**config.mk**
```make
export PLATFORM = asap7
export DESIGN_NAME = div_tick_timer
export DESIGN_NICKNAME = d
export VERILOG_FILES = /design/src/rtl/timer_pkg.sv /design/src/rtl/sync_edge_det.sv /design/src/rtl/div_tick_timer.sv
export SDC_FILE = /design/constraint.sdc
export NUM_CORES = 1
export LEC_CHECK = 0
export BUFFER_PORTS_ARGS = -buffer_cell BUFx2_ASAP7_75t_R
export CAP_MARGIN = 25
export CORE_AREA = 2 2 10.3 10.5
export CORNER = TC
export DETAILED_ROUTE_END_ITERATION = 12
export DIE_AREA = 0 0 12.3 12.5
export PLACE_DENSITY = 0.81
export SETUP_SLACK_MARGIN = 5.0
export SYNTH_ARGS = -nofsm -noshare
export SYNTH_HDL_FRONTEND = slang
export SYNTH_SLANG_ARGS = --single-unit
```
**constraint.sdc**
```tcl
# times in ps, capacitances in fF
create_clock -name clk -period 590 [get_ports clk]
set_input_delay 118 -clock clk [delete_from_list [all_inputs] [get_ports clk]]
set_output_delay 118 -clock clk [all_outputs]
set_load 1 [all_outputs]
```
**src/rtl/timer_pkg.sv**
```systemverilog
// -----------------------------------------------------------------------------
// timer_pkg
// Shared types and constants for div_tick_timer and its sub-blocks.
//   state_e        : timer FSM states (IDLE, RUN)
//   MODE_ONESHOT   : mode value for a single expiry, then return to IDLE
//   MODE_PERIODIC  : mode value for automatic reload on every expiry
//   DIV_MIN_PHASE  : shortest div_clk high or low phase, in clk cycles, that
//                    the synchroniser is guaranteed to resolve into a tick
// -----------------------------------------------------------------------------
package timer_pkg;

    typedef enum logic {
        ST_IDLE = 1'b0,
        ST_RUN  = 1'b1
    } state_e;

    localparam logic MODE_ONESHOT  = 1'b0;
    localparam logic MODE_PERIODIC = 1'b1;

    localparam int unsigned DIV_MIN_PHASE = 2;

endpackage : timer_pkg

```
**src/rtl/sync_edge_det.sv**
```systemverilog
// -----------------------------------------------------------------------------
// sync_edge_det
// Two-flop synchroniser followed by a rising-edge detector. Turns a slow,
// asynchronous level (e.g. a divider tap) into a one-cycle pulse in the clk
// domain. The input must hold each level for at least two clk cycles.
// Ports:
//   clk   in   system clock
//   rst_  in   asynchronous active-low reset
//   d     in   asynchronous level input
//   rise  out  one-cycle pulse, two to three cycles after a rising edge of d
// -----------------------------------------------------------------------------
module sync_edge_det (
    input  logic clk,
    input  logic rst_,
    input  logic d,
    output logic rise
);

    logic sync1_q;
    logic sync2_q;
    logic prev_q;

    // NOTE: non-blocking assignments make the three flops shift as a true
    // pipeline; blocking ones would collapse the chain into a single stage.
    always_ff @(posedge clk or negedge rst_) begin
        if (!rst_) begin
            sync1_q <= 1'b0;
            sync2_q <= 1'b0;
            prev_q  <= 1'b0;
        end else begin
            sync1_q <= d;
            sync2_q <= sync1_q;
            prev_q  <= sync2_q;
        end
    end

    // Only the second stage is trusted as metastability-free.
    assign rise = sync2_q & ~prev_q;

endmodule : sync_edge_det

```
**src/rtl/div_tick_timer.sv**
```systemverilog
// -----------------------------------------------------------------------------
// div_tick_timer
// Programmable down-counting timer clocked by ticks derived from the divided
// clock of clock_divider. div_clk is sampled as data, never used as a clock.
// Supports one-shot and periodic modes, with a sticky interrupt and overrun.
// Ports:
//   clk       in   system clock (same clock as clock_divider)
//   rst_      in   asynchronous active-low reset
//   div_clk   in   divided clock, treated as an asynchronous level
//   en        in   global enable; low freezes counting and ignores start
//   start     in   pulse: latch load_val/mode and begin or restart a run
//   stop      in   pulse: abort the run
//   mode      in   0 one-shot, 1 periodic; sampled with start
//   load_val  in   ticks per period; sampled with start; 0 never runs
//   irq_ack   in   pulse: clears irq and ovf
//   count     out  remaining ticks in the current period
//   busy      out  high while running
//   tick      out  one-cycle pulse per div_clk rising edge
//   irq       out  sticky expiry flag
//   ovf       out  sticky flag: expiry while irq was already set
// -----------------------------------------------------------------------------
module div_tick_timer
    import timer_pkg::*;
#(
    parameter int unsigned WIDTH = 16
) (
    input  logic             clk,
    input  logic             rst_,
    input  logic             div_clk,
    input  logic             en,
    input  logic             start,
    input  logic             stop,
    input  logic             mode,
    input  logic [WIDTH-1:0] load_val,
    input  logic             irq_ack,
    output logic [WIDTH-1:0] count,
    output logic             busy,
    output logic             tick,
    output logic             irq,
    output logic             ovf
);

    state_e           state_q, state_d;
    logic [WIDTH-1:0] count_q, count_d;
    logic [WIDTH-1:0] shadow_load_q, shadow_load_d;
    logic             shadow_mode_q, shadow_mode_d;
    logic             irq_q, irq_d;
    logic             ovf_q, ovf_d;
    logic             expire;
    logic             load_nz;

    sync_edge_det u_tick_det (
        .clk  (clk),
        .rst_ (rst_),
        .d    (div_clk),
        .rise (tick)
    );

    assign load_nz = (load_val != '0);

    // NOTE: every signal driven here gets a default first so no path leaves
    // it unassigned; otherwise synthesis would infer a latch to hold it.
    always_comb begin
        state_d       = state_q;
        count_d       = count_q;
        shadow_load_d = shadow_load_q;
        shadow_mode_d = shadow_mode_q;
        irq_d         = irq_q;
        ovf_d         = ovf_q;
        expire        = 1'b0;

        case (state_q)
            ST_IDLE: begin
                if (start && en && load_nz) begin
                    state_d       = ST_RUN;
                    count_d       = load_val;
                    shadow_load_d = load_val;
                    shadow_mode_d = mode;
                end
            end
            ST_RUN: begin
                // Priority: stop, then restart, then tick.
                if (stop) begin
                    state_d = ST_IDLE;
                    count_d = '0;
                end else if (start && en) begin
                    if (load_nz) begin
                        count_d       = load_val;
                        shadow_load_d = load_val;
                        shadow_mode_d = mode;
                    end else begin
                        state_d = ST_IDLE;
                        count_d = '0;
                    end
                end else if (tick && en) begin
                    // Expiry is detected at 1, so count never wraps below 0.
                    if (count_q > WIDTH'(1)) begin
                        count_d = count_q - WIDTH'(1);
                    end else begin
                        expire = 1'b1;
                        if (shadow_mode_q == MODE_ONESHOT) begin
                            state_d = ST_IDLE;
                            count_d = '0;
                        end else begin
                            count_d = shadow_load_q;
                        end
                    end
                end
            end
            default: begin
                state_d = ST_IDLE;
                count_d = '0;
            end
        endcase

        // Acknowledge first so a same-cycle expiry overrides it.
        if (irq_ack) begin
            irq_d = 1'b0;
            ovf_d = 1'b0;
        end
        if (expire) begin
            irq_d = 1'b1;
            ovf_d = ovf_d | irq_q;
        end
    end

    always_ff @(posedge clk or negedge rst_) begin
        if (!rst_) begin
            state_q       <= ST_IDLE;
            count_q       <= '0;
            shadow_load_q <= '0;
            shadow_mode_q <= 1'b0;
            irq_q         <= 1'b0;
            ovf_q         <= 1'b0;
        end else begin
            state_q       <= state_d;
            count_q       <= count_d;
            shadow_load_q <= shadow_load_d;
            shadow_mode_q <= shadow_mode_d;
            irq_q         <= irq_d;
            ovf_q         <= ovf_d;
        end
    end

    assign count = count_q;
    assign busy  = (state_q == ST_RUN);
    assign irq   = irq_q;
    assign ovf   = ovf_q;

endmodule : div_tick_timer
```
**asap7_excerpts/config.mk**
```make
# Excerpt of asap7/config.mk
# The design's config.mk overrides what is set with ?=.
export DONT_USE_CELLS          = *x1p*_ASAP7* *xp*_ASAP7*
export DONT_USE_CELLS          += SDF* ICG*
export IO_PLACER_H             ?= M4
export IO_PLACER_V             ?= M5
export PLACE_DENSITY ?= 0.60
export MIN_ROUTING_LAYER       ?= M2
export MIN_CLK_ROUTING_LAYER   ?= M4
export MAX_ROUTING_LAYER       ?= M7
```
**asap7_excerpts/tech.lef**
```lef
# Excerpt of asap7/lef/asap7_tech_1x_201209.lef
LAYER M1
  TYPE ROUTING ;
  DIRECTION VERTICAL ;
  PITCH 0.036 ;
  WIDTH 0.018 ;
END M1
LAYER M2
  TYPE ROUTING ;
  DIRECTION HORIZONTAL ;
  WIDTH 0.018 ;
  PITCH 0.045 0.036 ;
END M2
LAYER M3
  TYPE ROUTING ;
  DIRECTION VERTICAL ;
  PITCH 0.036 ;
  WIDTH 0.018 ;
END M3
LAYER M4
  TYPE ROUTING ;
  DIRECTION HORIZONTAL ;
  PITCH 0.048 ;
  WIDTH 0.024 ;
END M4
LAYER M5
  TYPE ROUTING ;
  DIRECTION VERTICAL ;
  PITCH 0.048 ;
  WIDTH 0.024 ;
END M5
LAYER M6
  TYPE ROUTING ;
  DIRECTION HORIZONTAL ;
  PITCH 0.064 ;
  WIDTH 0.032 ;
END M6
LAYER M7
  TYPE ROUTING ;
  DIRECTION VERTICAL ;
  PITCH 0.064 ;
  WIDTH 0.032 ;
  TYPE ROUTING ;
  DIRECTION VERTICAL ;
END M7
# Excerpt of asap7/lef/asap7sc7p5t_28_R_1x_220121a.lef
SITE asap7sc7p5t
  CLASS CORE ;
  SIZE 0.054 BY 0.270 ;
END asap7sc7p5t
```
**asap7_excerpts/setRC.tcl**
```tcl
# Excerpt of asap7/setRC.tcl
# kohm/um and fF/um, for estimates until the routed wires are extracted.
set_layer_rc -layer M2 -resistance 4.62311E-02 -capacitance 1.84542E-01
set_layer_rc -layer M3 -resistance 3.63251E-02 -capacitance 1.53955E-01
set_layer_rc -layer M4 -resistance 2.03083E-02 -capacitance 1.89434E-01
set_layer_rc -layer M5 -resistance 1.93005E-02 -capacitance 1.71593E-01
set_layer_rc -layer M6 -resistance 1.18619E-02 -capacitance 1.76146E-01
set_layer_rc -layer M7 -resistance 1.25311E-02 -capacitance 1.47030E-01
set_wire_rc -signal -resistance 3.23151E-02 -capacitance 1.73323E-01
set_wire_rc -clock -resistance 5.13971E-02 -capacitance 1.44549E-01
```
**asap7_excerpts/cells.lib**
```liberty
/* Parts of the Liberty data used for synthesis and timing (excerpt, values as in the source).
   Cells: for some kinds of gate, the type with the most total area after synthesis (run 1). Some
   cells of the worst setup path after layout (run 1) are included. Delay tables are given for some
   arcs of that path. Further tables are examples, with their first few index points only. Units and
   nominal conditions, the same in each file, are given once. Everything else is left out. */
/* asap7/lib/NLDM/asap7sc7p5t_AO_RVT_TT_nldm_211120.lib.gz */
library (asap7sc7p5t_AO_RVT_TT_nldm_211120) {
  delay_model : table_lookup;
  capacitive_load_unit (1,ff);
  leakage_power_unit : "1pW";
  time_unit : "1ps";
  voltage_unit : "1V";
  nom_temperature : 25;
  nom_voltage : 0.7;
  operating_conditions (PVT_0P7V_25C) {
    process : 1;
    temperature : 25;
    voltage : 0.7;
  }
  cell (AO221x1_ASAP7_75t_R) {
    area : 0.1458;
    leakage_power () {
      value : 116.07;
    }
    pin (Y) {
      direction : output;
      function : "(A1 * A2) + (B1 * B2) + (C)";
    }
    pin (A1) {
      direction : input;
      capacitance : 0.47191;
    }
    pin (A2) {
      direction : input;
      capacitance : 0.437606;
    }
    pin (B1) {
      direction : input;
      capacitance : 0.517836;
    }
    pin (B2) {
      direction : input;
      capacitance : 0.484954;
    }
    pin (C) {
      direction : input;
      capacitance : 0.481658;
    }
  }
}
/* asap7/lib/NLDM/asap7sc7p5t_INVBUF_RVT_TT_nldm_220122.lib.gz */
library (asap7sc7p5t_INVBUF_RVT_TT_nldm_211120) {
  lu_table_template (delay_template_7x7_x1) {
    variable_1 : input_net_transition;
    variable_2 : total_output_net_capacitance;
  }
  cell (BUFx2_ASAP7_75t_R) {
    area : 0.0729;
    pin (Y) {
      direction : output;
      function : "A";
      timing () {
        related_pin : "A";
        timing_sense : positive_unate;
        timing_type : combinational;
        cell_fall (delay_template_7x7_x1) {
          index_1 ("5, 10, 20, 40, 80, 160, 320");
          index_2 ("1.44, 2.88, 5.76, 11.52, 23.04, 46.08, 92.16");
          values ( \
            "18.469, 21.5177, 26.7805, 36.4587, 55.2937, 92.8053, 167.651", \
            "20.1543, 23.2247, 28.4881, 38.1668, 57.0363, 94.5265, 169.396", \
            "23.8343, 26.8191, 32.0155, 41.7962, 60.6564, 98.2173, 173.081", \
            "30.2713, 33.4216, 38.7057, 48.4234, 67.1997, 104.667, 179.54", \
            "39.1506, 42.5447, 48.1008, 57.9234, 76.8625, 114.324, 189.127", \
            "51.4428, 55.2048, 61.1634, 71.2342, 90.1515, 127.804, 202.553", \
            "67.8243, 72.1925, 78.8022, 89.4095, 108.375, 145.638, 220.33" \
          );
        }
      }
    }
    pin (A) {
      direction : input;
      capacitance : 0.534279;
    }
  }
  cell (INVx2_ASAP7_75t_R) {
    area : 0.05832;
    pin (Y) {
      direction : output;
      function : "!A";
      timing () {
        related_pin : "A";
        timing_sense : negative_unate;
        timing_type : combinational;
        cell_fall (delay_template_7x7_x1) {
          index_1 ("5, 10, 20, 40, 80, 160, 320");
          index_2 ("1.44, 2.88, 5.76, 11.52, 23.04, 46.08, 92.16");
          values ( \
            "5.72438, 8.12161, 12.8499, 22.1735, 40.862, 78.2716, 153.012", \
            "7.30973, 9.83937, 14.5092, 23.8839, 42.5137, 79.938, 154.639", \
            "9.59509, 12.9774, 18.1067, 27.4291, 46.1422, 83.5147, 158.124", \
            "12.5998, 17.2747, 24.2315, 34.7631, 53.3924, 90.5851, 165.239", \
            "16.4394, 22.9061, 32.6405, 46.77, 67.9027, 104.956, 179.416", \
            "21.1929, 30.1373, 43.4081, 62.7872, 91.71, 134.283, 208.809", \
            "26.7563, 38.9331, 57.5861, 84.5454, 124.127, 182.486, 267.653" \
          );
        }
      }
    }
    pin (A) {
      direction : input;
      capacitance : 1.19281;
    }
  }
}
/* asap7/lib/NLDM/asap7sc7p5t_OA_RVT_TT_nldm_211120.lib.gz */
library (asap7sc7p5t_OA_RVT_TT_nldm_211120) {
  cell (OA21x2_ASAP7_75t_R) {
    area : 0.10206;
    leakage_power () {
      value : 177.822;
    }
    pin (Y) {
      direction : output;
      function : "(A1 * B) + (A2 * B)";
    }
    pin (A1) {
      direction : input;
      capacitance : 0.554684;
    }
    pin (A2) {
      direction : input;
      capacitance : 0.584891;
    }
    pin (B) {
      direction : input;
      capacitance : 0.572654;
    }
  }
}
/* asap7/lib/NLDM/asap7sc7p5t_SEQ_RVT_TT_nldm_220123.lib */
library (asap7sc7p5t_SEQ_RVT_TT_nldm_220123) {
  lu_table_template (delay_template_7x7) {
    variable_1 : input_net_transition;
    variable_2 : total_output_net_capacitance;
  }
  power_lut_template (passive_power_template_7x1) {
    variable_1 : input_transition_time;
  }
  cell (DFFASRHQNx1_ASAP7_75t_R) {
    area : 0.37908;
    leakage_power () {
      value : 288.555;
    }
    pin (QN) {
      direction : output;
      function : "IQN";
      timing () {
        related_pin : "CLK";
        timing_sense : non_unate;
        timing_type : rising_edge;
        cell_rise (delay_template_7x7) {
          index_1 ("5, 10, 20, 40, 80, 160, 320");
          index_2 ("0.72, 1.44, 2.88, 5.76, 11.52, 23.04, 46.08");
          values ( \
            "51.286, 56.4726, 65.0016, 79.1087, 103.387, 149.391, 240.437", \
            "53.0107, 58.1956, 66.7304, 80.8384, 105.117, 151.12, 242.151", \
            "56.3661, 61.5683, 70.0939, 84.197, 108.496, 154.343, 245.679", \
            "61.9452, 67.1315, 75.668, 89.7751, 114.05, 160.054, 251.087", \
            "69.8395, 75.034, 83.5705, 97.6775, 121.97, 167.944, 259.157", \
            "80.5917, 85.7686, 94.3048, 108.414, 132.658, 178.637, 269.669", \
            "94.6007, 99.7828, 108.309, 122.414, 146.703, 192.672, 283.54" \
          );
        }
      }
    }
    pin (CLK) {
      direction : input;
      capacitance : 0.462899;
      internal_power () {
        when : "(!D * !RESETN * !SETN * !QN)";
        rise_power (passive_power_template_7x1) {
          index_1 ("5, 10");
          values ( \
            "0.267014, 0.264108" \
          );
        }
      }
    }
    pin (D) {
      direction : input;
      capacitance : 0.561679;
    }
    pin (RESETN) {
      direction : input;
      capacitance : 0.73979;
    }
    pin (SETN) {
      direction : input;
      capacitance : 1.07945;
    }
    ff (IQN,IQNN) {
      clear : "!SETN";
      clocked_on : "CLK";
      next_state : "!D";
      preset : "!RESETN";
    }
  }
}
/* asap7/lib/NLDM/asap7sc7p5t_SIMPLE_RVT_TT_nldm_211120.lib.gz */
library (asap7sc7p5t_SIMPLE_RVT_TT_nldm_211120) {
  cell (NOR2x1_ASAP7_75t_R) {
    area : 0.08748;
    leakage_power () {
      value : 82.0628;
    }
    pin (Y) {
      direction : output;
      function : "(!A * !B)";
    }
    pin (A) {
      direction : input;
      capacitance : 1.00136;
    }
    pin (B) {
      direction : input;
      capacitance : 1.01718;
    }
  }
}
```
Cells and area after synthesis (run 1), for the excerpt's cell types
{"lib_cell": "DFFASRHQNx1", "count": 39, "area_um2": 14.784}
{"lib_cell": "NOR2x1", "count": 35, "area_um2": 3.062}
{"lib_cell": "AO221x1", "count": 17, "area_um2": 2.479}
{"lib_cell": "OA21x2", "count": 17, "area_um2": 1.735}
{"lib_cell": "BUFx2", "count": 5, "area_um2": 0.364}
{"lib_cell": "INVx2", "count": 1, "area_um2": 0.058}
{"lib_cell": "other types (29)", "count": 168, "area_um2": 16.898}
{"lib_cell": "all cells", "count": 282, "area_um2": 39.381}

Slew, load and delay along the final worst setup path (run 1)
Extracted parasitics: loads include the wires, and delays are computed at the effective capacitance, not at the whole load.
{"block": "layout_path_start", "path_type": "reg-to-output", "launch_clk_at_ps": 54.6}
{"lib_cell": "DFFASRHQNx1", "pins": "CLK to QN", "edges": "rise to rise", "input_wire_delay_ps": 0.0, "input_transition_ps": 38.5, "load_cap_fF": 12.53, "cell_delay_ps": 116.9, "t_out_ps": 171.5}
{"lib_cell": "INVx2", "pins": "A to Y", "edges": "rise to fall", "input_wire_delay_ps": 0.6, "input_transition_ps": 124.6, "load_cap_fF": 4.11, "cell_delay_ps": 31.8, "t_out_ps": 203.9}
{"lib_cell": "BUFx2", "pins": "A to Y", "edges": "fall to fall", "input_wire_delay_ps": 0.3, "input_transition_ps": 40.1, "load_cap_fF": 1.24, "cell_delay_ps": 29.8, "t_out_ps": 234.0}
{"block": "layout_path_end", "arrival_time_ps": 234.2, "t_required_ps": 472.0, "path_slack_ps": 237.8}

==> results of run 1 <==
==> power groups by stage <==
stage,sequential [uW],clock (uW),combinational [uW]
floorplan,94.2,0,80.2
global placement,102,0,87.0
detailed placement,102,0,87.6
CTS,100,38.9,88.0
global route,102,41.4,92.4
finish,100,38.7,87.8
==> logic make-up (layout without fill, tap and decap cells) <==
logic type	count (synthesis)	in the layout	share of synthesized area
XOR/XNOR	11	11	0.0452
buffers and inverters	55	87	0.104
AND/OR/NAND/NOR	97	97	0.235
AO/OA/AOI/OAI	79	79	0.240
flip-flops	39	39	0.375
other	1	39	0.00111
==> path summary, 6_finish.rpt <==
check                                    from            endpoint  slack, ps  depth (start not counted)
max                                      busy                busy        238                          2
min                        u_tick_det.sync1_q  u_tick_det.sync2_q         48                          1
max reg2reg                              busy            count[8]        253                          4
max in group asynchronous                rst_            count[0]        464                          1
min reg2reg                u_tick_det.sync1_q  u_tick_det.sync2_q         48                          1
min in group asynchronous                rst_           count[12]         89                          1
==> cells in the final DEF (no fill, tap or decap), drive strengths merged, types with 11 or more instances in the layout <==
cell type / count
XNOR2: 11
DFFASRHQN: 39
TIEHI: 39
NOR2: 35
OA21: 17
INV: 39
AND2: 18
AO21: 23
BUF: 48
AO221: 20
==> layer usage <==
layer / GRT usage / vias up / wire (microns)
M7: 0 / - / 0
M3: 0.132 / 263 / 401
M2: 0.155 / 1562 / 289
M4: 0.0198 / 34 / 121
M1: - / 1081 / -
M6: 0 / 0 / 0
M5: 0.0195 / 0 / 34
==> state kept, by name, indices dropped and copies added, names as in the netlist <==
register and count:
shadow_load_q 16, count 16, u_tick_det.prev_q 1, shadow_mode_q 1
u_tick_det.sync2_q 1, busy 1, ovf 1, u_tick_det.sync1_q 1
irq 1
==> per-stage QoR <==
stage               area [sq um]  power [uW]  hold WS, ps   util
floorplan                   41.0         174         46.6      -
global placement            43.4         189         47.9  0.653
detailed placement          43.4         190         50.3  0.653
CTS                         44.0         227         47.9  0.662
global route                44.0         235         50.6  0.662
finish                      44.0         227         47.5  0.662
==> worst max-delay path, delay by kind of cell (launching register included) <==
kind / cells / cell delay (ps)
buf+inv: 2 / 62
flops: 1 / 117
==> layout make-up <==
type / instances / area, sq um
inverter: 36 / 1.59
tap: 60 / 1.75
fill: 384 / 22.5
clock buffer: 5 / 0.365
timing repair buffer: 43 / 3.13
tie: 39 / 1.71
multi-input combinational: 187 / 20.5
sequential: 39 / 14.8
clock inverter: 3 / 0.233
==> impl_metrics.env, run 1 <==
export IMPL_drc=0
export IMPL_drv_slew=0
export IMPL_cts_root_buf="BUFx2"
export IMPL_setup_ws_ps=238
export IMPL_ctsHoldBuffers=0
export IMPL_p_seq_frac=0.442
export IMPL_skew_ps=5.63
export IMPL_nets=375
export IMPL_ant_nets=0
export IMPL_gp_congestion=0.582
export IMPL_port_buffers=43
export IMPL_routed_wl_microns=847
export IMPL_cp_data_required_time_ps=472
export IMPL_clk_pin_slew_ps=39
export IMPL_track_usage=0.0672
export IMPL_critPathCaptureType="primary output"
export IMPL_dr_pass1_iters=4
export IMPL_grt_overflow=0
export IMPL_cts_made_buffers=5
export IMPL_finalNonFillerCells=412
export IMPL_path_cells="INVx2 -> BUFx2"
export IMPL_netSwitchingPower_uw=89.3
export IMPL_setup_violations=0
export IMPL_dr_first_iter_drc_count=80
export IMPL_synth_largest_area_cell="DFFASRHQNx1"
export IMPL_leakage_uw=0.0274
export IMPL_clock_sinks=39
export IMPL_power_clock_fraction=0.171
export IMPL_setup_tns_ps=0
export IMPL_place_hpwl_microns=649
export IMPL_vias=2940
export IMPL_ys_async_sr_fraction=1.00
export IMPL_max_stage_delay_ps=117
export IMPL_netlist_area_sq_um=39.4
export IMPL_worst_pin_slew_ps=169
export IMPL_syn_area_per_cell_sq_um=0.140
export IMPL_ctsResizeCount=0
export IMPL_grt_max_degree=40
export IMPL_maxClockFrequency_mhz=2840
export IMPL_cp_slowest_cell="DFFASRHQNx1"
export IMPL_grt_setup_unrepaired="no"
export IMPL_first_global_vias=2662
export IMPL_p_int_uw=137
export IMPL_die_area_sq_um=154
export IMPL_yosysSeqAreaShare=0.375
export IMPL_coreArea_sq_um=66.5
export IMPL_synth_top_cells_by_area="DFFASRHQNx1 38%, NOR2x1 7.8%, AO221x1 6.3%, OA21x2 4.4%, XNOR2x2 4.1%"
export IMPL_min_period_over_period=0.597
export IMPL_synthTopCellsByCount="39 x DFFASRHQNx1, 35 x INVx1, 35 x NOR2x1"
export IMPL_netlist_area_leader_share=0.375
export IMPL_dp_cells=404
export IMPL_io_pins=44
export IMPL_ir_drop_uv=1140
export IMPL_pre_cts_slack_ps=198
export IMPL_hold_violations=0
export IMPL_path_max_fanout=17
export IMPL_drv_cap=0
export IMPL_drive_above_1_share=0.344
export IMPL_die_h_microns=12.5
export IMPL_yosysMostFrequentCell="DFFASRHQNx1"
export IMPL_rows=30
export IMPL_postSynthCellCount=282
export IMPL_grt_first_pass_wirelength_mm=1.34
export IMPL_max_slew_margin=0.471
export IMPL_area_growth_pct=11.8
export IMPL_finalCriticalPeriod_ps=352
export IMPL_synth_cell_types=35
export IMPL_vias_per_cell=7.14
export IMPL_ys_ff_latch=39
export IMPL_clockBufferDepth=2
export IMPL_synth_flop_cell="DFFASRHQNx1"
export IMPL_antenna_cells=0
export IMPL_status="complete, no violations"
export IMPL_die_w_microns=12.3
export IMPL_hold_class="reg2reg"
export IMPL_combPwrFrac=0.387
export IMPL_start_util=0.592
export IMPL_power_density_nw_per_um2=5150
export IMPL_swShare=0.394
export IMPL_path_class="reg2out"
export IMPL_htree_levels=2
export IMPL_wl_per_cell_microns=2.06
export IMPL_postCtsSetupBuffers=0
export IMPL_critical_path_arrival_ps=234
export IMPL_cts_tree="built"
export IMPL_yosysWarnings=1
export IMPL_startpoint_type="register"
export IMPL_clk_latency_ps=55
(Power assumes the default switching activity.)
==> run 2: changes to the inputs <==
--- a/config.mk
+++ b/config.mk
@@ -7,11 +7,11 @@
 export LEC_CHECK = 0
 export BUFFER_PORTS_ARGS = -buffer_cell BUFx2_ASAP7_75t_R
 export CAP_MARGIN = 25
-export CORE_AREA = 2 2 10.3 10.5
+export CORE_AREA = 2 2 10.9 11.1
 export CORNER = TC
 export DETAILED_ROUTE_END_ITERATION = 12
-export DIE_AREA = 0 0 12.3 12.5
-export PLACE_DENSITY = 0.81
+export DIE_AREA = 0 0 12.9 13.1
+export PLACE_DENSITY = 0.75
 export SETUP_SLACK_MARGIN = 5.0
 export SYNTH_ARGS = -nofsm -noshare
 export SYNTH_HDL_FRONTEND = slang
==> constraint.sdc (replaced) <==
# times in ps, capacitances in fF
create_clock -name clk -period 306 [get_ports clk]
set_input_delay 61.2 -clock clk [delete_from_list [all_inputs] [get_ports clk]]
set_output_delay 61.2 -clock clk [all_outputs]
set_load 1 [all_outputs]
==> run 2 against run 1 <==
Clock power grew 71%. Total power grew 100%. Routed wire length grew 6.3%. Critical path type is now reg2reg.
==> impl_metrics.env, run 2 (same netlist as run 1, synthesis figures left out) <==
export IMPL_status="complete, no violations"
export IMPL_path_max_fanout=10
export IMPL_area_growth_pct=21.0
export IMPL_r2r_slack_ps=16
export IMPL_vias=3044
export IMPL_port_buffers=43
export IMPL_htree_levels=2
export IMPL_first_global_vias=2853
export IMPL_vias_per_cell=6.70
export IMPL_die_area_sq_um=169
export IMPL_r2r_start="count[2]"
export IMPL_r2r_end="count[13]"
export IMPL_grt_first_pass_wirelength_mm=1.44
export IMPL_cts_made_buffers=5
export IMPL_path_class="reg2reg"
export IMPL_max_stage_delay_ps=76
export IMPL_routed_wl_microns=900
export IMPL_clk_pin_slew_ps=34
export IMPL_gp_congestion=0.584
export IMPL_clockBufferDepth=2
export IMPL_final_cell_mix="50 x BUFx2, 39 x DFFASRHQNx1, 39 x TIEHIx1"
export IMPL_leakage_uw=0.0320
export IMPL_multi_input_area_sq_um=20.5
export IMPL_coreArea_sq_um=78.4
export IMPL_nFillCells=450
export IMPL_drc=0
export IMPL_drive_above_1_share=0.405
export IMPL_cp_slowest_cell="DFFASRHQNx1"
export IMPL_grt_setup_unrepaired="no"
export IMPL_seqCellArea_sq_um=14.8
export IMPL_ir_drop_uv=2470
export IMPL_maxClockFrequency_mhz=3440
export IMPL_cp_data_required_time_ps=357
export IMPL_hold_class="in2reg"
export IMPL_cts_tree="built"
export IMPL_drv_cap=0
export IMPL_highest_layer="M5"
export IMPL_grt_max_degree=40
export IMPL_worst_path_buf_inv=0
export IMPL_r2r_cells=5
export IMPL_worst_path_stages=5
export IMPL_drv_slew=0
export IMPL_min_period_over_period=0.949
export IMPL_wl_per_cell_microns=1.98
export IMPL_wirelength_m2_microns=323
export IMPL_setup_tns_ps=0
export IMPL_rows=33
export IMPL_cts_root_buf="BUFx2"
export IMPL_path_cells="AND5x2 -> AND5x1 -> XNOR2x2 -> AO221x1 -> AO221x2"
export IMPL_power_density_nw_per_um2=9570
export IMPL_track_usage=0.0660
export IMPL_m3_length_microns=435
export IMPL_hold_ws_ps=13.7
export IMPL_skew_ps=4.80
export IMPL_io_pins=44
export IMPL_ant_nets=0
export IMPL_critPathCaptureType="register"
export IMPL_startpoint_type="register"
export IMPL_antenna_cells=0
export IMPL_critical_path_startpoint="count[2]"
export IMPL_finalCriticalPeriod_ps=290
export IMPL_nets=413
export IMPL_max_slew_margin=0.417
export IMPL_clock_sinks=39
export IMPL_grt_overflow=0
export IMPL_die_h_microns=13.1
export IMPL_layout_commonest_cell="BUFx2"
export IMPL_setup_violations=0
export IMPL_place_hpwl_microns=707
export IMPL_m4_wirelength_microns=106
export IMPL_dr_first_iter_drc_count=142
export IMPL_endpoint="count[13]"
export IMPL_start_util=0.502
export IMPL_die_w_microns=12.9
export IMPL_dr_pass1_iters=4
export IMPL_critical_path_arrival_ps=341
export IMPL_postCtsSetupBuffers=0
export IMPL_hold_violations=0
export IMPL_critPathTopFamily="simple AND/OR/NAND/NOR gates"
export IMPL_worst_pin_slew_ps=187
export IMPL_clk_latency_ps=54
run 2: cell types whose count changed in the layout (fill, tap and decap cells not counted):
cell / before / now
INVx3: 2 / 0
BUFx6f: 0 / 5
BUFx3: 0 / 32
INVx4: 1 / 0
BUFx2: 48 / 50
run 2: power breakdown:
| part | internal (uW) | switching (uW) | leakage [uW] | total, uW |
|---|---|---|---|---|
| logic | 113 | 103 | 0.0250 | 216 |
| registers | 154 | 20.0 | 0.00664 | 174 |
| clock network | 20.0 | 46.0 | 0.000409 | 66.0 |
run 2: what timing repair did:
action,CTS,global route
setup endpoints to repair,0,0
hold buffers,0,1
resized for setup,0,0
endpoints found under the hold margin,0,1
run 2: stage by stage:
step                std cells  cell area (sq um)  total power [uW]   util  setup WS [ps]
floorplan                 320               41.0               336      -           24.9
global placement          447               47.1               391  0.601           6.29
detailed placement        447               47.1               393  0.601           2.29
CTS                       453               47.6               457  0.607           15.8
global route              454               47.6               474  0.608           10.8
finish                    454               47.6               456  0.608           15.6
run 2: layer usage:
metal | vias to the layer above | global-route usage
M1 | 1155 | -
M2 | 1659 | 0.148
M3 | 198 | 0.132
M4 | 32 | 0.0238
M5 | 0 | 0.0179
M6 | 0 | 0
M7 | - | 0
run 2: cell type report:
cell class	count	share of cell area
inverters	36	0.0334
repair buffers	81	0.141
flip-flops and latches	39	0.310
tie cells	39	0.0358
multi-input cells	187	0.430
well taps	66	0.0404
clock buffers	6	0.00918
run 2: worst min path at each step:
stage	start	to	slack, ps	depth (start not counted)
2_1_floorplan	rst_	busy	40	0
3_3_place_gp	u_tick_det.sync1_q	u_tick_det.sync2_q	49	1
3_5_place_dp	u_tick_det.sync1_q	u_tick_det.sync2_q	49	1
4_1_cts	div_clk	u_tick_det.sync1_q	3	1
5_1_grt	irq_ack	ovf	10	2
6_report	irq_ack	ovf	14	2
==> run 3: changes to the inputs <==
--- a/config.mk
+++ b/config.mk
@@ -5,13 +5,14 @@
 export SDC_FILE = /design/constraint.sdc
 export NUM_CORES = 1
 export LEC_CHECK = 0
+export ABC_AREA = 1
 export BUFFER_PORTS_ARGS = -buffer_cell BUFx2_ASAP7_75t_R
 export CAP_MARGIN = 25
-export CORE_AREA = 2 2 10.9 11.1
+export CORE_AREA = 2 2 8.7 15.5
 export CORNER = TC
 export DETAILED_ROUTE_END_ITERATION = 12
-export DIE_AREA = 0 0 12.9 13.1
-export PLACE_DENSITY = 0.75
+export DIE_AREA = 0 0 10.7 17.5
+export PLACE_DENSITY = 0.76
 export SETUP_SLACK_MARGIN = 5.0
 export SYNTH_ARGS = -nofsm -noshare
 export SYNTH_HDL_FRONTEND = slang
==> run 3 against run 2 <==
Area after synthesis rose by 17%. Synthesized cell count rose by 32%. First-iteration DRC count fell by 75%. Count of clock-buffer cells in the layout did not move. Clock skew fell by 1.6 ps. Sequential power rose by 12%. Combinational power fell by 3%. Sequential share of layout area fell by 3.9 points. Total power rose by 7.4%. Routed wire length fell by 0.56%. Cell count rose by 23%.
==> impl_metrics.env, run 3 <==
export IMPL_synth_flop_cell="DFFASRHQNx1"
export IMPL_syn_area_per_cell_sq_um=0.124
export IMPL_critPathCaptureType="register"
export IMPL_leakage_uw=0.0356
export IMPL_netlist_area_sq_um=46.0
export IMPL_place_hpwl_microns=772
export IMPL_cts_root_buf="BUFx4"
export IMPL_setup_violations=0
export IMPL_vias_per_cell=5.66
export IMPL_cp_slowest_cell="DFFASRHQNx1"
export IMPL_postSynthCellCount=372
export IMPL_finalCriticalPeriod_ps=286
export IMPL_path_class="reg2reg"
export IMPL_cts_tree="built"
export IMPL_ys_async_sr_fraction=1.00
export IMPL_clk_pin_slew_ps=23
export IMPL_die_w_microns=10.7
export IMPL_hold_violations=0
export IMPL_wl_per_cell_microns=1.60
export IMPL_setup_tns_ps=0
export IMPL_track_usage=0.0611
export IMPL_port_buffers=43
export IMPL_yosysMostFrequentCell="INVx1"
export IMPL_maxClockFrequency_mhz=3500
export IMPL_gp_congestion=0.598
export IMPL_clockBufferDepth=2
export IMPL_layout_commonest_cell="INVx1"
export IMPL_setup_ws_ps=20.5
export IMPL_yosysSeqAreaShare=0.322
export IMPL_synth_cell_types=27
export IMPL_routed_wl_microns=895
export IMPL_grt_setup_unrepaired="no"
export IMPL_antenna_cells=0
export IMPL_min_period_over_period=0.933
export IMPL_grt_max_degree=40
export IMPL_ir_drop_uv=2050
export IMPL_synthTopCellsByCount="56 x INVx1, 50 x OAI21x1, 47 x NOR2x1"
export IMPL_htree_levels=2
export IMPL_die_area_sq_um=187
export IMPL_drv_cap=0
export IMPL_path_cells="NAND2x2 -> NOR2x2 -> NAND2x2 -> NOR2x2 -> BUFx3 -> AOI21x1 -> OAI21x1 -> AOI21x1"
export IMPL_status="complete, no violations"
export IMPL_nFillCells=531
export IMPL_worst_path_buf_inv=1
export IMPL_final_cell_mix="56 x INVx1, 50 x OAI21x1, 47 x NOR2x1"
export IMPL_p_int_uw=287
export IMPL_p_seq_frac=0.398
export IMPL_die_h_microns=17.5
export IMPL_max_stage_delay_ps=82
export IMPL_io_pins=44
export IMPL_clock_sinks=39
export IMPL_vias=3162
export IMPL_swShare=0.415
export IMPL_drv_slew=0
export IMPL_start_util=0.523
export IMPL_critPathTopFamily="simple AND/OR/NAND/NOR gates"
export IMPL_coreArea_sq_um=87.9
export IMPL_drc=0
export IMPL_pre_cts_slack_ps=21.3
export IMPL_finalPower_uw=490
export IMPL_combPwrFrac=0.429
export IMPL_netlist_area_leader_share=0.322
export IMPL_skew_ps=3.16
export IMPL_dr_first_iter_drc_count=36
export IMPL_max_slew_margin=0.445
export IMPL_power_density_nw_per_um2=9000
export IMPL_worst_pin_slew_ps=178
export IMPL_startpoint_type="register"
export IMPL_clk_latency_ps=56
export IMPL_synth_largest_area_cell="DFFASRHQNx1"
export IMPL_area_growth_pct=18.4
export IMPL_synth_top_cells_by_area="DFFASRHQNx1 32%, OAI21x1 13%, NOR2x1 8.9%, NAND2x1 7.4%, AND2x2 6.9%"
export IMPL_ant_nets=0
export IMPL_rows=49
export IMPL_hold_ws_ps=20.5
export IMPL_path_max_fanout=10
export IMPL_critical_path_arrival_ps=324
export IMPL_yosysWarnings=1
export IMPL_cp_data_required_time_ps=344
export IMPL_dr_pass1_iters=4
export IMPL_netSwitchingPower_uw=203
export IMPL_first_global_vias=3108
export IMPL_grt_overflow=0
export IMPL_cts_made_buffers=5
export IMPL_drive_above_1_share=0.278
export IMPL_nets=484
export IMPL_ys_ff_latch=39
export IMPL_grt_first_pass_wirelength_mm=1.48
export IMPL_hold_class="in2reg"
export IMPL_power_clock_fraction=0.173
==> run 3: changes by cell type in the layout (fill, tap and decap cells not counted), moves of 12 or more <==
cell | previous run | this run
OAI21x1 | 3 | 50
NAND2x1 | 9 | 39
BUFx3 | 32 | 10
AO21x2 | 13 | 0
NOR2x1 | 35 | 47
INVx1 | 35 | 56
AND2x2 | 16 | 36
AOI21x1 | 2 | 25
AO221x1 | 17 | 0
OA21x2 | 17 | 3
==> run 3: logic make-up (layout without fill, tap and decap cells) <==
family / count (synthesis) / after routing / synth area share
buffers and inverters: 74 / 125 / 0.0907
XOR/XNOR: 5 / 5 / 0.0174
AO/OA/AOI/OAI: 98 / 98 / 0.236
flip-flops: 39 / 39 / 0.322
other: 1 / 39 / 0.000951
AND/OR/NAND/NOR: 155 / 155 / 0.334
==> run 3: final timing paths <==
check,start,to,slack (ps),depth (start not counted)
min reg2reg,u_tick_det.sync1_q,u_tick_det.sync2_q,47,1
max in group asynchronous,rst_,count[2],233,1
min in group asynchronous,rst_,count[13],30,1
max reg2reg,count[6],count[12],20,8
max,count[6],count[12],20,8
min,div_clk,u_tick_det.sync1_q,20,2
==> run 3: routing by layer <==
layer	global-route usage	wire length [microns]	vias up
M3	0.137	496	118
M4	0.0153	51	41
M1	-	-	1296
M7	0.00275	4	-
M6	0	0	2
M5	0.0267	51	2
M2	0.114	292	1703
==> run 3: final cells by class <==
class / instances / area (sq um) / area share
Clock buffer: 6 / 0.583 / 0.0107
Clock inverter: 2 / 0.146 / 0.00268
Inverter: 58 / 2.58 / 0.0474
Multi-Input combinational cell: 258 / 27.0 / 0.495
Sequential cell: 39 / 14.8 / 0.272
Tap cell: 98 / 2.86 / 0.0525
Tie cell: 39 / 1.71 / 0.0313
Timing Repair Buffer: 59 / 4.81 / 0.0884
==> run 3: power groups by stage <==
stage	Clock, uW	Sequential [uW]	Combinational, uW
global route	91.6	197	222
global placement	0	198	210
CTS	87.0	195	212
detailed placement	0	199	211
floorplan	0	196	166
finish	84.7	195	210
==> run 3: what timing repair did <==
item                                    in CTS  in global routing
endpoints found under the setup margin       0                  3
endpoints found under the hold margin        0                  1
hold buffers                                 0                  1
setup buffers                                0                  2
resized for setup                            0                  0
==> run 3: metrics by stage <==
stage | utilization | instance area, sq um | std cells
2_1_floorplan | - | 47.6 | 410
3_3_place_gp | 0.607 | 53.3 | 548
3_5_place_dp | 0.607 | 53.3 | 548
4_1_cts | 0.615 | 54.1 | 556
5_1_grt | 0.620 | 54.4 | 559
6_report | 0.620 | 54.4 | 559
